$ cat src/rtl/mult_div_unit_pkg.sv
// Shared operation codes, FSM state encodings and op-decode helpers for the
// iterative multiply/divide unit.
package mult_div_unit_pkg;

  localparam logic [2:0] OP_MULT  = 3'd0;
  localparam logic [2:0] OP_MULTU = 3'd1;
  localparam logic [2:0] OP_DIV   = 3'd2;
  localparam logic [2:0] OP_DIVU  = 3'd3;
  localparam logic [2:0] OP_MTHI  = 3'd4;
  localparam logic [2:0] OP_MTLO  = 3'd5;

  localparam logic [1:0] ST_IDLE = 2'd0;
  localparam logic [1:0] ST_MUL  = 2'd1;
  localparam logic [1:0] ST_DIV  = 2'd2;
  localparam logic [1:0] ST_FIX  = 2'd3;

  function automatic logic isMulDivOp(input logic [2:0] op);
    return (op[2] == 1'b0);
  endfunction

  function automatic logic isSignedOp(input logic [2:0] op);
    return (op == OP_MULT) || (op == OP_DIV);
  endfunction

  function automatic logic isDivOp(input logic [2:0] op);
    return (op == OP_DIV) || (op == OP_DIVU);
  endfunction

endpackage

$ cat src/rtl/mult_div_unit_mdu_datapath.sv
// Shared shift register, adder/subtractor and sign-fix negators for the
// multiply/divide unit; sequencing comes from the FSM in mult_div_unit.
module mdu_datapath
  import mult_div_unit_pkg::*;
#(
  parameter int DATA_WIDTH = 32
) (
  input  logic                  clk,
  input  logic                  reset,
  input  logic                  load,
  input  logic                  step,
  input  logic [2:0]            Op,
  input  logic [DATA_WIDTH-1:0] A,
  input  logic [DATA_WIDTH-1:0] B,
  output logic                  divisorZero,
  output logic [DATA_WIDTH-1:0] resHi,
  output logic [DATA_WIDTH-1:0] resLo
);

  localparam int W = DATA_WIDTH;

  logic [2*W-1:0] acc;
  logic [W-1:0]   opnd;
  logic [W-1:0]   origA;
  logic           negRes;
  logic           negRem;
  logic           divMode;
  logic           bZero;

  logic [W:0]     opX;
  logic [W:0]     opY;
  logic           cin;
  logic [W+1:0]   sum;
  logic [2*W-1:0] accNext;
  logic [2*W-1:0] prod;
  logic [W-1:0]   quo;
  logic [W-1:0]   rem;

  function automatic logic [W-1:0] magnitude(input logic [W-1:0] v, input logic sgn);
    return (sgn && v[W-1]) ? -v : v;
  endfunction

  // Shared adder: accumulate for multiply, trial-subtract (carry = no borrow) for divide
  always_comb begin
    if (divMode) begin
      opX = acc[2*W-1:W-1];
      opY = ~{1'b0, opnd};
      cin = 1'b1;
    end else begin
      opX = {1'b0, acc[2*W-1:W]};
      opY = {1'b0, opnd};
      cin = 1'b0;
    end
    sum = {1'b0, opX} + {1'b0, opY} + {{(W+1){1'b0}}, cin};
  end

  // One iteration: shift-add multiply step or restoring-division step
  always_comb begin
    if (divMode) begin
      if (sum[W+1]) begin
        accNext = {sum[W-1:0], acc[W-2:0], 1'b1};
      end else begin
        accNext = {acc[2*W-2:W-1], acc[W-2:0], 1'b0};
      end
    end else begin
      if (acc[0]) begin
        accNext = {sum[W:0], acc[W-1:1]};
      end else begin
        accNext = {1'b0, acc[2*W-1:1]};
      end
    end
  end

  // Operand latch on acceptance, iteration while stepping
  always_ff @(posedge clk) begin
    if (reset) begin
      acc     <= {(2*W){1'b0}};
      opnd    <= {W{1'b0}};
      origA   <= {W{1'b0}};
      negRes  <= 1'b0;
      negRem  <= 1'b0;
      divMode <= 1'b0;
      bZero   <= 1'b0;
    end else if (load) begin
      acc     <= {{W{1'b0}}, magnitude(A, isSignedOp(Op))};
      opnd    <= magnitude(B, isSignedOp(Op));
      origA   <= A;
      negRes  <= isSignedOp(Op) & (A[W-1] ^ B[W-1]);
      negRem  <= isSignedOp(Op) & A[W-1];
      divMode <= isDivOp(Op);
      bZero   <= (B == {W{1'b0}});
    end else if (step) begin
      acc <= accNext;
    end
  end

  assign divisorZero = bZero;

  // Sign correction; quotient truncates toward zero, remainder follows the dividend
  always_comb begin
    prod = negRes ? -acc : acc;
    quo  = negRes ? -acc[W-1:0] : acc[W-1:0];
    rem  = negRem ? -acc[2*W-1:W] : acc[2*W-1:W];
    if (divMode) begin
      if (bZero) begin
        resHi = origA;
        resLo = {W{1'b1}};
      end else begin
        resHi = rem;
        resLo = quo;
      end
    end else begin
      resHi = prod[2*W-1:W];
      resLo = prod[W-1:0];
    end
  end

endmodule

$ cat src/rtl/mult_div_unit.sv
// Iterative multiply/divide unit with HI/LO registers: FSM, iteration counter
// and architectural HI/LO state; arithmetic lives in mdu_datapath.
module mult_div_unit
  import mult_div_unit_pkg::*;
#(
  parameter int DATA_WIDTH = 32,
  parameter int CNT_WIDTH  = 6
) (
  input  logic                  clk,
  input  logic                  reset,
  input  logic                  Start,
  input  logic [2:0]            Op,
  input  logic [DATA_WIDTH-1:0] A,
  input  logic [DATA_WIDTH-1:0] B,
  output logic                  Busy,
  output logic                  Done,
  output logic                  DivByZero,
  output logic [DATA_WIDTH-1:0] HI,
  output logic [DATA_WIDTH-1:0] LO
);

  localparam logic [CNT_WIDTH-1:0] LAST_CNT = CNT_WIDTH'(DATA_WIDTH - 1);

  logic [1:0]            state;
  logic [CNT_WIDTH-1:0]  cnt;
  logic                  load;
  logic                  step;
  logic                  divisorZero;
  logic [DATA_WIDTH-1:0] resHi;
  logic [DATA_WIDTH-1:0] resLo;

  assign load = (state == ST_IDLE) && Start && isMulDivOp(Op);
  assign step = (state == ST_MUL) || (state == ST_DIV);

  mdu_datapath #(
    .DATA_WIDTH(DATA_WIDTH)
  ) uDatapath (
    .clk        (clk),
    .reset      (reset),
    .load       (load),
    .step       (step),
    .Op         (Op),
    .A          (A),
    .B          (B),
    .divisorZero(divisorZero),
    .resHi      (resHi),
    .resLo      (resLo)
  );

  // Control FSM, iteration counter and HI/LO/flag registers
  always_ff @(posedge clk) begin
    if (reset) begin
      state     <= ST_IDLE;
      cnt       <= {CNT_WIDTH{1'b0}};
      Busy      <= 1'b0;
      Done      <= 1'b0;
      DivByZero <= 1'b0;
      HI        <= {DATA_WIDTH{1'b0}};
      LO        <= {DATA_WIDTH{1'b0}};
    end else begin
      Done <= 1'b0;
      case (state)
        ST_IDLE: begin
          if (Start) begin
            case (Op)
              OP_MULT, OP_MULTU: begin
                state     <= ST_MUL;
                cnt       <= {CNT_WIDTH{1'b0}};
                Busy      <= 1'b1;
                DivByZero <= 1'b0;
              end
              OP_DIV, OP_DIVU: begin
                state     <= ST_DIV;
                cnt       <= {CNT_WIDTH{1'b0}};
                Busy      <= 1'b1;
                DivByZero <= 1'b0;
              end
              OP_MTHI: HI <= A;
              OP_MTLO: LO <= A;
              default: begin
              end
            endcase
          end
        end
        ST_MUL, ST_DIV: begin
          // Divisor was latched at acceptance, so the flag is known on the first iteration
          if ((state == ST_DIV) && (cnt == {CNT_WIDTH{1'b0}}) && divisorZero) begin
            DivByZero <= 1'b1;
          end
          if (cnt == LAST_CNT) begin
            state <= ST_FIX;
          end else begin
            cnt <= cnt + CNT_WIDTH'(1);
          end
        end
        ST_FIX: begin
          HI    <= resHi;
          LO    <= resLo;
          Busy  <= 1'b0;
          Done  <= 1'b1;
          cnt   <= {CNT_WIDTH{1'b0}};
          state <= ST_IDLE;
        end
        default: begin
          state <= ST_IDLE;
          Busy  <= 1'b0;
          cnt   <= {CNT_WIDTH{1'b0}};
        end
      endcase
    end
  end

endmodule
$ cat config.mk
export PLATFORM = asap7
export DESIGN_NAME = mult_div_unit
export DESIGN_NICKNAME = d
export VERILOG_FILES = /design/src/rtl/mult_div_unit_pkg.sv /design/src/rtl/mult_div_unit_mdu_datapath.sv /design/src/rtl/mult_div_unit.sv
export SDC_FILE = /design/constraint.sdc
export NUM_CORES = 1
export LEC_CHECK = 0
export BUFFER_PORTS_ARGS = -buffer_cell BUFx2_ASAP7_75t_R
export CELL_PAD_IN_SITES_DETAIL_PLACEMENT = 0
export CELL_PAD_IN_SITES_GLOBAL_PLACEMENT = 2
export CORE_ASPECT_RATIO = 1.5
export CORE_MARGIN = 2
export CORE_UTILIZATION = 40
export CORNER = TC
export DETAILED_ROUTE_END_ITERATION = 8
export GPL_TIMING_DRIVEN = 1
export PLACE_DENSITY_LB_ADDON = 0.3
export SYNTH_ARGS = -nofsm -noshare
export SYNTH_HDL_FRONTEND = slang
export SYNTH_SLANG_ARGS = --single-unit
export TNS_END_PERCENT = 50
$ cat constraint.sdc
# times in ps, capacitances in fF
create_clock -name clk -period 1030 [get_ports clk]
set_clock_uncertainty 15 [all_clocks]
set_input_delay 51.5 -clock clk [delete_from_list [all_inputs] [get_ports clk]]
set_output_delay 51.5 -clock clk [all_outputs]
set_load 5 [all_outputs]
==> impl_summary.log, run 1 <==
INFO  metric synth-seq-area-share = 20.56%
INFO  metric switchingPower = 0.4554 mW
INFO  metric numClockSinks = 207
INFO  metric drt_iter0_drc = 611
INFO  metric synth.avg_cell_area = 0.1141 um^2
INFO  metric number_of_buffers_added_to_fix_hold_violations_after_cts = 42
INFO  metric synth.top_cells.by_count = 308 x AO21x1_ASAP7_75t_R, 223 x BUFx2_ASAP7_75t_R, 207 x DFFHQNx1_ASAP7_75t_R, 203 x INVx1_ASAP7_75t_R, 191 x AND2x2_ASAP7_75t_R
INFO  metric power.share.clock = 17.6%
INFO  metric critical_path.endpoint_type = register
INFO  metric yosysWarningCount = 1
INFO  metric grt_overflow = 0
INFO  metric initial_utilization = 40.45%
INFO  metric routed_wl = 8.136 mm
INFO  metric core-area = 725.7 um^2
INFO  metric peak_vdd_ir = 2.123 mV
INFO  metric detailroute.via_count = 23070
INFO  metric timing_worst_slew_pin_value = 290.8 ps
INFO  metric dpl_cell_area = 295.8 um^2
INFO  metric grt_pass1_wl = 11.97 mm
INFO  metric ctsHtreeMaxLevel = 1
INFO  metric synth_flop_cell = DFFHQNx1_ASAP7_75t_R
INFO  metric synthCells = 2574
INFO  metric cts_tree = done
INFO  metric ios = 137
INFO  metric m2_routed_wirelength_after_detailed_routing = 3.088 mm
INFO  metric portion_of_total_power_attributed_to_combinational_logic = 51.8%
INFO  metric hold_viol = 0
INFO  metric tritoncts.num_buffers = 14
INFO  metric fin_tns_setup = 0 ps
INFO  metric portBuffers = 136
INFO  metric critPathTopFamily = compound AO/OA/AOI/OAI gates
INFO  metric wl_m3 = 4.423 mm
INFO  metric diodes = 0
INFO  metric avgViaCountPerCell = 8.214
INFO  metric critical_path.n_buffers_inverters = 2
INFO  metric synth_fp_nets = 2645
INFO  metric intPower = 0.7104 mW
INFO  metric dpl.hpwl = 6.085 mm
INFO  metric fin_total_pwr = 1.166 mW
INFO  metric path_clk_slew = 18 ps
INFO  metric share_of_yosys_cell_area_claimed_by_the_top_area_cell_type = 20.56%
INFO  metric m4_length = 491 um
INFO  metric max_freq = 1326 MHz
INFO  metric p_leak = 287.1 nW
INFO  metric synth.most_common_cell = AO21x1_ASAP7_75t_R
INFO  metric die_y = 37.18 um
INFO  metric layout_worst_path_cycle_share = 73.23%
INFO  metric cts.root.buffer_cell = BUFx8_ASAP7_75t_R
INFO  metric timing.hold.worst.class = in -> reg
INFO  metric die-area = 971.1 um^2
INFO  metric cp_data_required_time = 1090 ps
INFO  metric outcome = finished clean
INFO  metric slew_headroom = 9.128%
INFO  metric largest_net_degree_at_the_start_of_global_routing = 121
INFO  metric synth_cell_type_count = 41
INFO  metric worstPathCellList = BUFx6f > NAND2x1 > NAND2x1 > XOR2x2 > AO221x1 > OA21x2 > OA221x2 > OA21x2 > NOR2x1 > BUFx3 > AO21x1 > AO21x1 > OA211x2
INFO  metric final_core_utilization = 41.99%
INFO  metric max_cap_violations = 0
INFO  metric crit_path_max_incr_delay = 117 ps
INFO  metric power_per_cell_area = 3826 mW/mm^2
INFO  metric post_cts.resized_instances = 0
INFO  metric routedWlPerCell = 2.897 um
INFO  metric ys_ff_latch = 207
INFO  metric crit_path_start_kind = register
INFO  metric post_cts.repair.setup_buffers = 0
INFO  metric synthArstFlopShare = 0%
INFO  metric largest_area_contributor_in_the_netlist = DFFHQNx1_ASAP7_75t_R
INFO  metric crit_slowest_cell = DFFHQNx3_ASAP7_75t_R
INFO  metric gp_routability_congestion = 0.5794
INFO  metric dr.pass1.iters = 5
INFO  metric layout_min_cycle_time = 754.3 ps
INFO  metric final_layout_size_suffix_gt1_share = 40.68%
INFO  metric seqPwrFrac = 30.6%
INFO  metric worst-endpoint-arrival = 814 ps
INFO  metric detail_route.drc_violations = 0
INFO  metric cp_max_fo = 99
INFO  metric drt.antenna.violating_nets = 0
INFO  metric final_nets = 2627
INFO  metric final-max-slew-violation-count = 0
INFO  metric cts_buffer_depth = 3
INFO  metric unrepaired_setup_endpoints_after_global_routing = no
INFO  metric area_growth = 3.804%
INFO  metric die_w = 26.12 um
INFO  metric via_count_of_the_first_global_routing_pass = 20630
INFO  metric finish.instance_area = 304.8 um^2
INFO  metric grt_use_total = 9.586%
INFO  metric timing.final.setup_violations = 0
INFO  metric top_post_synthesis_cells_by_area = DFFHQNx1_ASAP7_75t_R 21%, AO21x1_ASAP7_75t_R 9.2%, XNOR2x2_ASAP7_75t_R 9.2%
INFO  metric placementRows = 122
INFO  metric syn-cell-area = 293.6 um^2
INFO  metric clk-insertion-delay-late = 87 ps
INFO  metric switching_share_of_power = 39.06%
INFO  metric critPathKind = reg -> reg
[metal layers]
| metal | GRT usage (%) | vias to the layer above | part of all wire, % |
|---|---|---|---|
| M4 | 1.343 | 91 | 6.0 |
| M3 | 22.32 | 1019 | 54 |
| M2 | 20.74 | 12990 | 38 |
| M6 | 0 | 0 | 0 |
| M1 | - | 8968 | - |
| M7 | 0 | - | 0 |
| M5 | 1.228 | 0 | 1.6 |
[sequential cells by signal (all words and copies together) (netlist names)]
register,cells
HI,32
LO,32
uDatapath.negRem,1
cnt,6
DivByZero,1
uDatapath.divMode,1
Done,1
uDatapath.origA,32
uDatapath.acc,64
uDatapath.negRes,1
Busy,1
uDatapath.divisorZero,1
state,2
uDatapath.opnd,32
[worst min-delay path: stages]
cell and delay, ps:
BUFx2_ASAP7_75t_R 15, BUFx2_ASAP7_75t_R 23, XNOR2x1_ASAP7_75t_R 18, AOI21x1_ASAP7_75t_R 9
[cell usage in the layout, fill, tap and decap left out, types with 6 or more instances in the layout]
cell type / Yosys / routed
OR2x2_ASAP7_75t_R: 57 / 57
AO32x1_ASAP7_75t_R: 16 / 16
INVx1_ASAP7_75t_R: 203 / 201
NOR2x1_ASAP7_75t_R: 131 / 131
NAND3x1_ASAP7_75t_R: 10 / 10
BUFx6f_ASAP7_75t_R: 0 / 6
XOR2x2_ASAP7_75t_R: 44 / 44
AOI211x1_ASAP7_75t_R: 13 / 13
MAJx2_ASAP7_75t_R: 13 / 13
BUFx2_ASAP7_75t_R: 223 / 180
AND4x1_ASAP7_75t_R: 39 / 39
OA21x2_ASAP7_75t_R: 143 / 143
OR4x1_ASAP7_75t_R: 20 / 20
OR5x1_ASAP7_75t_R: 8 / 8
AO221x1_ASAP7_75t_R: 71 / 71
NAND2x1_ASAP7_75t_R: 164 / 164
AND3x1_ASAP7_75t_R: 90 / 90
AOI21x1_ASAP7_75t_R: 52 / 52
BUFx16f_ASAP7_75t_R: 0 / 12
OAI22x1_ASAP7_75t_R: 10 / 10
AND5x1_ASAP7_75t_R: 16 / 16
AOI221x1_ASAP7_75t_R: 8 / 8
BUFx3_ASAP7_75t_R: 7 / 13
OR3x1_ASAP7_75t_R: 97 / 97
OAI21x1_ASAP7_75t_R: 48 / 48
OA211x2_ASAP7_75t_R: 188 / 188
DFFHQNx1_ASAP7_75t_R: 207 / 205
AND2x2_ASAP7_75t_R: 191 / 191
XNOR2x2_ASAP7_75t_R: 168 / 168
AO21x1_ASAP7_75t_R: 308 / 308
[layout make-up]
type	count	area, um^2
inverter	204	8.996
sequential	207	60.40
multi-input combinational	1931	207.2
clock buffer	21	5.307
timing repair buffer	198	15.19
tap	244	7.115
clock inverter	3	0.5395
fill	3810	421.0
[power groups by stage]
stage / clock [mW] / combinational, mW / sequential, mW
2_1_floorplan: 0 / 0.569 / 0.321
3_3_place_gp: 0 / 0.593 / 0.365
3_5_place_dp: 0 / 0.596 / 0.366
4_1_cts: 0.207 / 0.600 / 0.357
5_1_grt: 0.214 / 0.626 / 0.361
6_report: 0.205 / 0.604 / 0.357
[kinds of logic (layout without fill, tap and decap cells)]
| logic type | count (synthesis) | in the layout | synth area share [%] |
|---|---|---|---|
| buffers and inverters | 436 | 426 | 8.865 |
| AO/OA/AOI/OAI | 878 | 878 | 32.82 |
| adder cells (fa/ha/maj) | 14 | 14 | 0.6506 |
| AND/OR/NAND/NOR | 826 | 826 | 25.47 |
| XOR/XNOR | 213 | 213 | 11.64 |
| flip-flops | 207 | 207 | 20.56 |
[per-stage QoR]
stage / std cells / setup WS (ps) / hold slack (ps)
4_1_cts: 2808 / 285.5 / 0.7693
6_report: 2808 / 275.7 / 3.686
3_5_place_dp: 2742 / 285.4 / 45.98
5_1_grt: 2808 / 267.1 / 1.991
3_3_place_gp: 2742 / 291.0 / 46.13
2_1_floorplan: 2574 / 250.3 / 44.04
[worst paths after layout]
check | start | cells after the start | to | slack [ps]
setup / recovery | uDatapath.divMode | 13 | uDatapath.acc[53] | 276
hold / removal | B[30] | 4 | uDatapath.opnd[30] | 4
setup reg to reg | uDatapath.divMode | 13 | uDatapath.acc[53] | 276
hold reg to reg | uDatapath.origA[0] | 1 | uDatapath.origA[0] | 47
(Power assumes the default switching activity.)
==> inputs of run 2 (changes only) <==
--- a/config.mk
+++ b/config.mk
@@ -10,7 +10,7 @@
 export CELL_PAD_IN_SITES_GLOBAL_PLACEMENT = 2
 export CORE_ASPECT_RATIO = 1.5
 export CORE_MARGIN = 2
-export CORE_UTILIZATION = 40
+export CORE_UTILIZATION = 36
 export CORNER = TC
 export DETAILED_ROUTE_END_ITERATION = 8
 export GPL_TIMING_DRIVEN = 1
==> constraint.sdc (replaced) <==
# times in ps, capacitances in fF
create_clock -name clk -period 630 [get_ports clk]
set_clock_uncertainty 15 [all_clocks]
set_input_delay 31.5 -clock clk [delete_from_list [all_inputs] [get_ports clk]]
set_output_delay 31.5 -clock clk [all_outputs]
set_load 5 [all_outputs]
==> run 2 against run 1 <==
Compared with the run above: wire length up 4.0%; final cell count up 5.1%; non-clock buffer count up 130; final area up 3.5%.
==> impl_summary.log, run 2 (synthesis gave the netlist of run 1 again) <==
INFO  metric slew_headroom = 27.29% (was 9.128%)
INFO  metric ff2ff_path_depth = 11 (was 13)
INFO  metric cts.root.buffer_cell = BUFx8_ASAP7_75t_R (unchanged)
INFO  metric post_cts.repair.setup_buffers = 0 (unchanged)
INFO  metric wl_m3 = 4.472 mm (was 4.423 mm)
INFO  metric registers.top_by_ff_count = uDatapath.acc (unchanged)
INFO  metric area_growth = 7.439% (was 3.804%)
INFO  metric grt_pass1_wl = 12.37 mm (was 11.97 mm)
INFO  metric number_of_buffers_added_to_fix_hold_violations_after_cts = 123 (was 42)
INFO  metric timing.hold.worst.class = in -> reg (unchanged)
INFO  metric die_y = 38.97 um (was 37.18 um)
INFO  metric grt_use_total = 9.108% (was 9.586%)
INFO  metric layout_worst_path_cycle_share = 96.13% (was 73.23%)
INFO  metric diodes = 0 (unchanged)
INFO  metric numClockSinks = 207 (unchanged)
INFO  metric rrSetupSlack = 24 ps (was 276 ps)
INFO  metric drt.antenna.violating_nets = 0 (unchanged)
INFO  metric final_common_cell = AO21x1_ASAP7_75t_R (unchanged)
INFO  metric via_count_of_the_first_global_routing_pass = 21210 (was 20630)
INFO  metric initial_utilization = 36.58% (was 40.45%)
INFO  metric critical_path.n_buffers_inverters = 1 (was 2)
INFO  metric cts_buffer_depth = 3 (unchanged)
INFO  metric clk-insertion-delay-late = 85 ps (was 87 ps)
INFO  metric final.setup.worst_slack = 24.36 ps (was 275.7 ps)
INFO  metric drt_iter0_drc = 666 (was 611)
INFO  metric largest_register_ffs = 64 (unchanged)
INFO  metric dr.pass1.iters = 4 (was 5)
INFO  metric routedWlPerCell = 2.867 um (was 2.897 um)
INFO  metric cts_tree = done (unchanged)
INFO  metric critPathKind = reg -> reg (unchanged)
INFO  metric final-max-slew-violation-count = 0 (unchanged)
INFO  metric timing_worst_slew_pin_value = 232.7 ps (was 290.8 ps)
INFO  metric m2_routed_wirelength_after_detailed_routing = 3.227 mm (was 3.088 mm)
INFO  metric outcome = finished clean (unchanged)
INFO  metric rr_endpoint = uDatapath.acc[48] (was uDatapath.acc[53])
INFO  metric timing.final.setup_violations = 0 (unchanged)
INFO  metric final_cell_mix = 307 x AO21x1_ASAP7_75t_R, 261 x BUFx2_ASAP7_75t_R, 205 x DFFHQNx1_ASAP7_75t_R, 201 x INVx1_ASAP7_75t_R, 191 x AND2x2_ASAP7_75t_R (was 308 x AO21x1_ASAP7_75t_R, 205 x DFFHQNx1_ASAP7_75t_R, 201 x INVx1_ASAP7_75t_R, 191 x AND2x2_ASAP7_75t_R, 188 x OA211x2_ASAP7_75t_R)
INFO  metric portBuffers = 136 (unchanged)
INFO  metric final_layout_size_suffix_gt1_share = 43.62% (was 40.68%)
INFO  metric hold_path_startpoint = B[18] (was B[30])
INFO  metric final_core_utilization = 39.31% (was 41.99%)
INFO  metric tritoncts.num_buffers = 14 (unchanged)
INFO  metric peak_vdd_ir = 1.894 mV (was 2.123 mV)
INFO  metric core-area = 802.5 um^2 (was 725.7 um^2)
INFO  metric gp_routability_congestion = 0.5781 (was 0.5794)
INFO  metric p_leak = 301.4 nW (was 287.1 nW)
INFO  metric worstPathCellList = BUFx10 > AND2x2 > OA211x2 > AO221x1 > AO21x1 > AND2x2 > OR4x1 > OR2x2 > AND2x2 > OR3x1 > OA211x2 (was BUFx6f > NAND2x1 > NAND2x1 > XOR2x2 > AO221x1 > OA21x2 > OA221x2 > OA21x2 > NOR2x1 > BUFx3 > AO21x1 > AO21x1 > OA211x2)
INFO  metric hold_viol = 0 (unchanged)
INFO  metric ios = 137 (unchanged)
INFO  metric die_w = 27.32 um (was 26.12 um)
INFO  metric avgViaCountPerCell = 8.074 (was 8.214)
INFO  metric crit_path_max_incr_delay = 85 ps (was 117 ps)
INFO  metric final_nets = 2757 (was 2627)
INFO  metric cp_max_fo = 60 (was 99)
INFO  metric crit_slowest_cell = DFFHQNx3_ASAP7_75t_R (unchanged)
INFO  metric worstReg2RegStart = uDatapath.divMode (unchanged)
INFO  metric path_clk_slew = 18 ps (about the same)
INFO  metric ctsHtreeMaxLevel = 1 (unchanged)
INFO  metric detailroute.via_count = 23820 (was 23070)
INFO  metric unrepaired_setup_endpoints_after_global_routing = no (unchanged)
INFO  metric max_freq = 1651 MHz (was 1326 MHz)
INFO  metric hold_path_cells = 4 (unchanged)
INFO  metric post-place-ws = 58.66 ps (was 285.4 ps)
INFO  metric hold_end = uDatapath.opnd[18] (was uDatapath.opnd[30])
INFO  metric grt_overflow = 0 (unchanged)
INFO  metric crit_path_start_kind = register (unchanged)
INFO  metric routed_wl = 8.458 mm (was 8.136 mm)
INFO  metric critPathTopFamily = simple AND/OR/NAND/NOR gates (was compound AO/OA/AOI/OAI gates)
INFO  metric post_cts.resized_instances = 0 (unchanged)
INFO  metric placementRows = 128 (was 122)
INFO  metric critical_path.endpoint_type = register (unchanged)
INFO  metric detail_route.drc_violations = 0 (unchanged)
INFO  metric layout_min_cycle_time = 605.6 ps (was 754.3 ps)
INFO  metric dpl.hpwl = 6.395 mm (was 6.085 mm)
INFO  metric power_per_cell_area = 6112 mW/mm^2 (was 3826 mW/mm^2)
INFO  metric crit_path_frequent_cell = AND2x2_ASAP7_75t_R
INFO  metric largest_net_degree_at_the_start_of_global_routing = 81 (was 121)
INFO  metric max_cap_violations = 0 (unchanged)
INFO  metric m4_length = 543 um (was 491 um)
INFO  metric die-area = 0.001065 mm^2 (was 971.1 um^2)
INFO  metric worst-endpoint-arrival = 667 ps (was 814 ps)
INFO  metric cp_data_required_time = 691 ps (was 1090 ps)
-- run 2: cell count changes in the layout (fill, tap and decap cells not counted), moves of 2 or more --
cell                change
BUFx2_ASAP7_75t_R      +81
BUFx3_ASAP7_75t_R      +46
BUFx4f_ASAP7_75t_R      -2
BUFx6f_ASAP7_75t_R      +3
-- run 2: worst min-delay path, cell delays in order --
cell	delay, ps
BUFx2_ASAP7_75t_R	13
BUFx2_ASAP7_75t_R	18
XOR2x2_ASAP7_75t_R	26
OA211x2_ASAP7_75t_R	29
-- run 2: worst max-delay path by stage --
| stage | start | endpoint | depth (start not counted) |
|---|---|---|---|
| floorplan | uDatapath.divMode | uDatapath.acc[59] | 24 |
| global placement | B[3] | uDatapath.opnd[31] | 11 |
| detailed placement | B[3] | uDatapath.opnd[31] | 11 |
| CTS | uDatapath.divMode | uDatapath.acc[61] | 15 |
| global route | uDatapath.divMode | uDatapath.acc[48] | 11 |
| finish | uDatapath.divMode | uDatapath.acc[48] | 11 |
-- run 2: cell type report --
| type | count | area [um^2] |
|---|---|---|
| clock buffers | 19 | 4.841 |
| clock inverters | 5 | 0.8894 |
| fillers | 4049 | 487.1 |
| inverters | 204 | 8.996 |
| multi-input cells | 1931 | 207.3 |
| flip-flops and latches | 207 | 60.40 |
| well taps | 256 | 7.465 |
| repair buffers | 328 | 25.56 |
-- run 2: metal layers --
metal	share of wire, %	GRT usage, %	vias up
M5	2.5	1.711	2
M7	0	0	-
M3	53	20.67	1118
M6	0	0	0
M1	-	-	9228
M4	6.4	1.133	138
M2	38	20.00	13330
-- run 2: per-stage QoR --
stage	std cells	hold WS (ps)	power, mW	TNS, ps	area, um^2
global placement	2803	46.35	1.594	0	300.7
finish	2950	4.939	1.928	0	315.4
CTS	2950	0.1362	1.929	0	315.4
floorplan	2574	24.62	1.464	-65.14	295.3
detailed placement	2803	46.34	1.599	0	300.7
global route	2950	1.442	1.988	0	315.4
-- run 2: power by group --
| group | internal [mW] | switching (mW) | leakage [nW] |
|---|---|---|---|
| Combinational | 0.533 | 0.515 | 247 |
| Clock | 0.165 | 0.158 | 8.07 |
| Sequential | 0.475 | 0.0826 | 46.3 |
| Total | 1.17 | 0.755 | 301 |
==> inputs of run 3 (changes only) <==
--- a/config.mk
+++ b/config.mk
@@ -10,11 +10,11 @@
 export CELL_PAD_IN_SITES_GLOBAL_PLACEMENT = 2
 export CORE_ASPECT_RATIO = 1.5
 export CORE_MARGIN = 2
-export CORE_UTILIZATION = 36
+export CORE_UTILIZATION = 40
 export CORNER = TC
 export DETAILED_ROUTE_END_ITERATION = 8
 export GPL_TIMING_DRIVEN = 1
-export PLACE_DENSITY_LB_ADDON = 0.3
+export PLACE_DENSITY_LB_ADDON = 0.2
 export SYNTH_ARGS = -nofsm -noshare
 export SYNTH_HDL_FRONTEND = slang
 export SYNTH_SLANG_ARGS = --single-unit
==> constraint.sdc (replaced) <==
# times in ps, capacitances in fF
create_clock -name clk -period 590 [get_ports clk]
set_clock_uncertainty 15 [all_clocks]
set_input_delay 29.5 -clock clk [delete_from_list [all_inputs] [get_ports clk]]
set_output_delay 29.5 -clock clk [all_outputs]
set_load 5 [all_outputs]
==> run 3 against run 2 <==
Compared with the run above: final cell count grew 0.88%; die area shrank 8.8%; combinational power grew 9%; global-route usage grew 0.98 points; power grew 8.6%; critical path depth grew 2; final area grew 1.1%; via count grew 2.2%; sequential cell count is the same; non-clock buffer count grew 38; sequential share of layout area shrank 0.21 points; setup slack lost 10 ps.
==> impl_summary.log, run 3 (synthesis gave the netlist of run 1 again) <==
INFO  metric area_growth = 8.631% (was 7.439%)
INFO  metric worstReg2RegStart = uDatapath.divMode (unchanged)
INFO  metric largest_register_ffs = 64 (unchanged)
INFO  metric detailroute.via_count = 24340 (was 23820)
INFO  metric timing_worst_slew_pin_value = 259.5 ps (was 232.7 ps)
INFO  metric worst-endpoint-arrival = 640 ps (was 667 ps)
INFO  metric unrepaired_setup_endpoints_after_global_routing = no (unchanged)
INFO  metric layout_worst_path_cycle_share = 97.62% (was 96.13%)
INFO  metric drt_iter0_drc = 493 (was 666)
INFO  metric final_common_cell = AO21x1_ASAP7_75t_R (unchanged)
INFO  metric rr_endpoint = uDatapath.acc[38] (was uDatapath.acc[48])
INFO  metric largest_net_degree_at_the_start_of_global_routing = 79 (was 81)
INFO  metric final-max-slew-violation-count = 0 (unchanged)
INFO  metric m2_routed_wirelength_after_detailed_routing = 3.254 mm (was 3.227 mm)
INFO  metric core-area = 725.7 um^2 (was 802.5 um^2)
INFO  metric switching_share_of_power = 38.80% (was 39.18%)
INFO  metric cts_buffer_depth = 3 (unchanged)
INFO  metric ios = 137 (unchanged)
INFO  metric drt.antenna.violating_nets = 0 (unchanged)
INFO  metric num-fill-cells = 3869 (was 4049)
INFO  metric max_cap_violations = 0 (unchanged)
INFO  metric timing.final.setup_violations = 0 (unchanged)
INFO  metric grt_use_total = 10.09% (was 9.108%)
INFO  metric switchingPower = 0.8126 mW (was 0.7554 mW)
INFO  metric dpl.hpwl = 6.383 mm (was 6.395 mm)
INFO  metric max_freq = 1736 MHz (was 1651 MHz)
INFO  metric cts_tree = done (unchanged)
INFO  metric slew_headroom = 18.91% (was 27.29%)
INFO  metric worstPathCellList = BUFx6f > BUFx6f > AND2x2 > AO21x1 > AO222x2 > AO21x1 > AND2x2 > OR4x1 > BUFx3 > OR3x1 > OA211x2 > OR3x1 > OA211x2 (was BUFx10 > AND2x2 > OA211x2 > AO221x1 > AO21x1 > AND2x2 > OR4x1 > OR2x2 > AND2x2 > OR3x1 > OA211x2)
INFO  metric power_per_cell_area = 6567 mW/mm^2 (was 6112 mW/mm^2)
INFO  metric ctsHtreeMaxLevel = 1 (unchanged)
INFO  metric final_layout_size_suffix_gt1_share = 44.40% (was 43.62%)
INFO  metric power.share.clock = 17.6% (was 16.7%)
INFO  metric m4_length = 529 um (was 543 um)
INFO  metric crit_path_max_incr_delay = 81 ps (was 85 ps)
INFO  metric hold_path_cells = 4 (unchanged)
INFO  metric numClockSinks = 207 (unchanged)
INFO  metric grt_overflow = 0 (unchanged)
INFO  metric hold_path_startpoint = A[21] (was B[18])
INFO  metric final.setup.worst_slack = 14.05 ps (was 24.36 ps)
INFO  metric via_count_of_the_first_global_routing_pass = 21820 (was 21210)
INFO  metric critical_path.n_buffers_inverters = 3 (was 1)
INFO  metric p_leak = 307.9 nW (was 301.4 nW)
INFO  metric final.hold.worst_slack = 3.887 ps (was 4.939 ps)
INFO  metric outcome = finished clean (unchanged)
INFO  metric placementRows = 122 (was 128)
INFO  metric detail_route.drc_violations = 0 (unchanged)
INFO  metric path_depth = 13 (was 11)
INFO  metric dr.pass1.iters = 4 (unchanged)
INFO  metric fin_tns_setup = 0 ps (unchanged)
INFO  metric cp_max_fo = 35 (was 60)
INFO  metric critPathTopFamily = simple AND/OR/NAND/NOR gates (unchanged)
INFO  metric ff2ff_path_depth = 13 (was 11)
INFO  metric diodes = 0 (unchanged)
INFO  metric crit_path_start_kind = register (unchanged)
INFO  metric die-area = 971.1 um^2 (was 0.001065 mm^2)
INFO  metric final_nets = 2795 (was 2757)
INFO  metric timing.hold.worst.class = in -> reg (unchanged)
INFO  metric post-place-ws = 18.88 ps (was 58.66 ps)
INFO  metric routed_wl = 8.506 mm (was 8.458 mm)
INFO  metric grt_pass1_wl = 12.56 mm (was 12.37 mm)
INFO  metric final_cell_mix = 307 x AO21x1_ASAP7_75t_R, 273 x BUFx2_ASAP7_75t_R, 205 x DFFHQNx1_ASAP7_75t_R, 201 x INVx1_ASAP7_75t_R, 191 x AND2x2_ASAP7_75t_R (was 307 x AO21x1_ASAP7_75t_R, 261 x BUFx2_ASAP7_75t_R, 205 x DFFHQNx1_ASAP7_75t_R, 201 x INVx1_ASAP7_75t_R, 191 x AND2x2_ASAP7_75t_R)
INFO  metric path_clk_slew = 20 ps (was 18 ps)
INFO  metric die_y = 37.18 um (was 38.97 um)
INFO  metric portion_of_total_power_attributed_to_combinational_logic = 54.3% (was 54.4%)
INFO  metric peak_vdd_ir = 4.457 mV (was 1.894 mV)
INFO  metric cts.root.buffer_cell = BUFx8_ASAP7_75t_R (unchanged)
INFO  metric layout_min_cycle_time = 575.9 ps (was 605.6 ps)
INFO  metric critical_path.endpoint_type = register (unchanged)
INFO  metric tritoncts.num_buffers = 14 (unchanged)
INFO  metric post_cts.resized_instances = 0 (unchanged)
INFO  metric wl_m3 = 4.545 mm (was 4.472 mm)
INFO  metric die_w = 26.12 um (was 27.32 um)
INFO  metric seqPwrFrac = 28.0% (was 28.9%)
INFO  metric gp_routability_congestion = 0.5783 (was 0.5781)
INFO  metric rrSetupSlack = 14 ps (was 24 ps)
INFO  metric crit_slowest_cell = DFFHQNx3_ASAP7_75t_R (unchanged)
INFO  metric portBuffers = 136 (unchanged)
INFO  metric initial_utilization = 40.45% (was 36.58%)
INFO  metric avgViaCountPerCell = 8.178 (was 8.074)
INFO  metric routedWlPerCell = 2.858 um (was 2.867 um)
INFO  metric hold_viol = 0 (unchanged)
INFO  metric clk-insertion-delay-late = 87 ps (was 85 ps)
INFO  metric registers.top_by_ff_count = uDatapath.acc (unchanged)
INFO  metric critPathKind = reg -> reg (unchanged)
INFO  metric hold_end = HI[21] (was uDatapath.opnd[18])
INFO  metric cp_data_required_time = 654 ps (was 691 ps)
INFO  metric intPower = 1.281 mW (was 1.172 mW)
## run 3: cell count changes in the layout (fill, tap and decap cells not counted)
| cell | before | now |
|---|---|---|
| BUFx3_ASAP7_75t_R | 59 | 81 |
| BUFx2_ASAP7_75t_R | 261 | 273 |
| BUFx6f_ASAP7_75t_R | 9 | 12 |
| INVx3_ASAP7_75t_R | 2 | 0 |
| BUFx10_ASAP7_75t_R | 2 | 3 |
| BUFx24_ASAP7_75t_R | 0 | 1 |
| INVx6_ASAP7_75t_R | 0 | 1 |
## run 3: timing repair
| action | in CTS | in global routing |
|---|---|---|
| endpoints found under the setup margin | 0 | 4 |
| setup buffers | 0 | 3 |
| hold endpoints to repair | 141 | 0 |
| hold buffers | 136 | 0 |
## run 3: worst min-delay path: stages
cell                 delay [ps]
BUFx2_ASAP7_75t_R            15
BUFx2_ASAP7_75t_R            24
OA211x2_ASAP7_75t_R          33
AO21x1_ASAP7_75t_R           18
## run 3: stage by stage
stage	util [%]	power (mW)	std cells	area, um^2
3_5_place_dp	41.67	1.715	2813	302.4
3_3_place_gp	41.67	1.710	2813	302.4
5_1_grt	43.94	2.160	2976	318.9
2_1_floorplan	-	1.563	2574	295.3
6_report	43.94	2.094	2976	318.9
4_1_cts	43.90	2.093	2973	318.6
## run 3: worst max-delay path by stage
stage	end	startpoint	slack, ps
after floorplan	uDatapath.acc[59]	uDatapath.divMode	-53
after detailed placement	uDatapath.acc[38]	uDatapath.divMode	19
after global placement	uDatapath.acc[38]	uDatapath.divMode	24
final	uDatapath.acc[38]	uDatapath.divMode	14
after CTS	uDatapath.acc[38]	uDatapath.divMode	13
after global routing	uDatapath.acc[38]	uDatapath.divMode	10
## run 3: final cells by class
type | instances | area (um^2) | area share [%]
Multi-Input combinational cell | 1931 | 207.3 | 64.99
Sequential cell | 207 | 60.40 | 18.94
Timing Repair Buffer | 366 | 28.87 | 9.052
Inverter | 204 | 8.996 | 2.821
Tap cell | 244 | 7.115 | 2.231
Clock buffer | 20 | 5.409 | 1.696
Clock inverter | 4 | 0.8602 | 0.2697
## run 3: power by group through the flow
stage / Clock, mW / Combinational (mW) / Sequential, mW
2_1_floorplan: 0 / 1.00 / 0.561
3_3_place_gp: 0 / 1.11 / 0.603
3_5_place_dp: 0 / 1.11 / 0.602
4_1_cts: 0.373 / 1.13 / 0.588
5_1_grt: 0.386 / 1.18 / 0.592
6_report: 0.369 / 1.14 / 0.587
## run 3: layer usage
layer,share of wire (%),track usage [%]
M4,6.2,1.140
M3,53,23.19
M6,0,0
M5,2.1,1.644
M2,38,22.15
M7,0,0
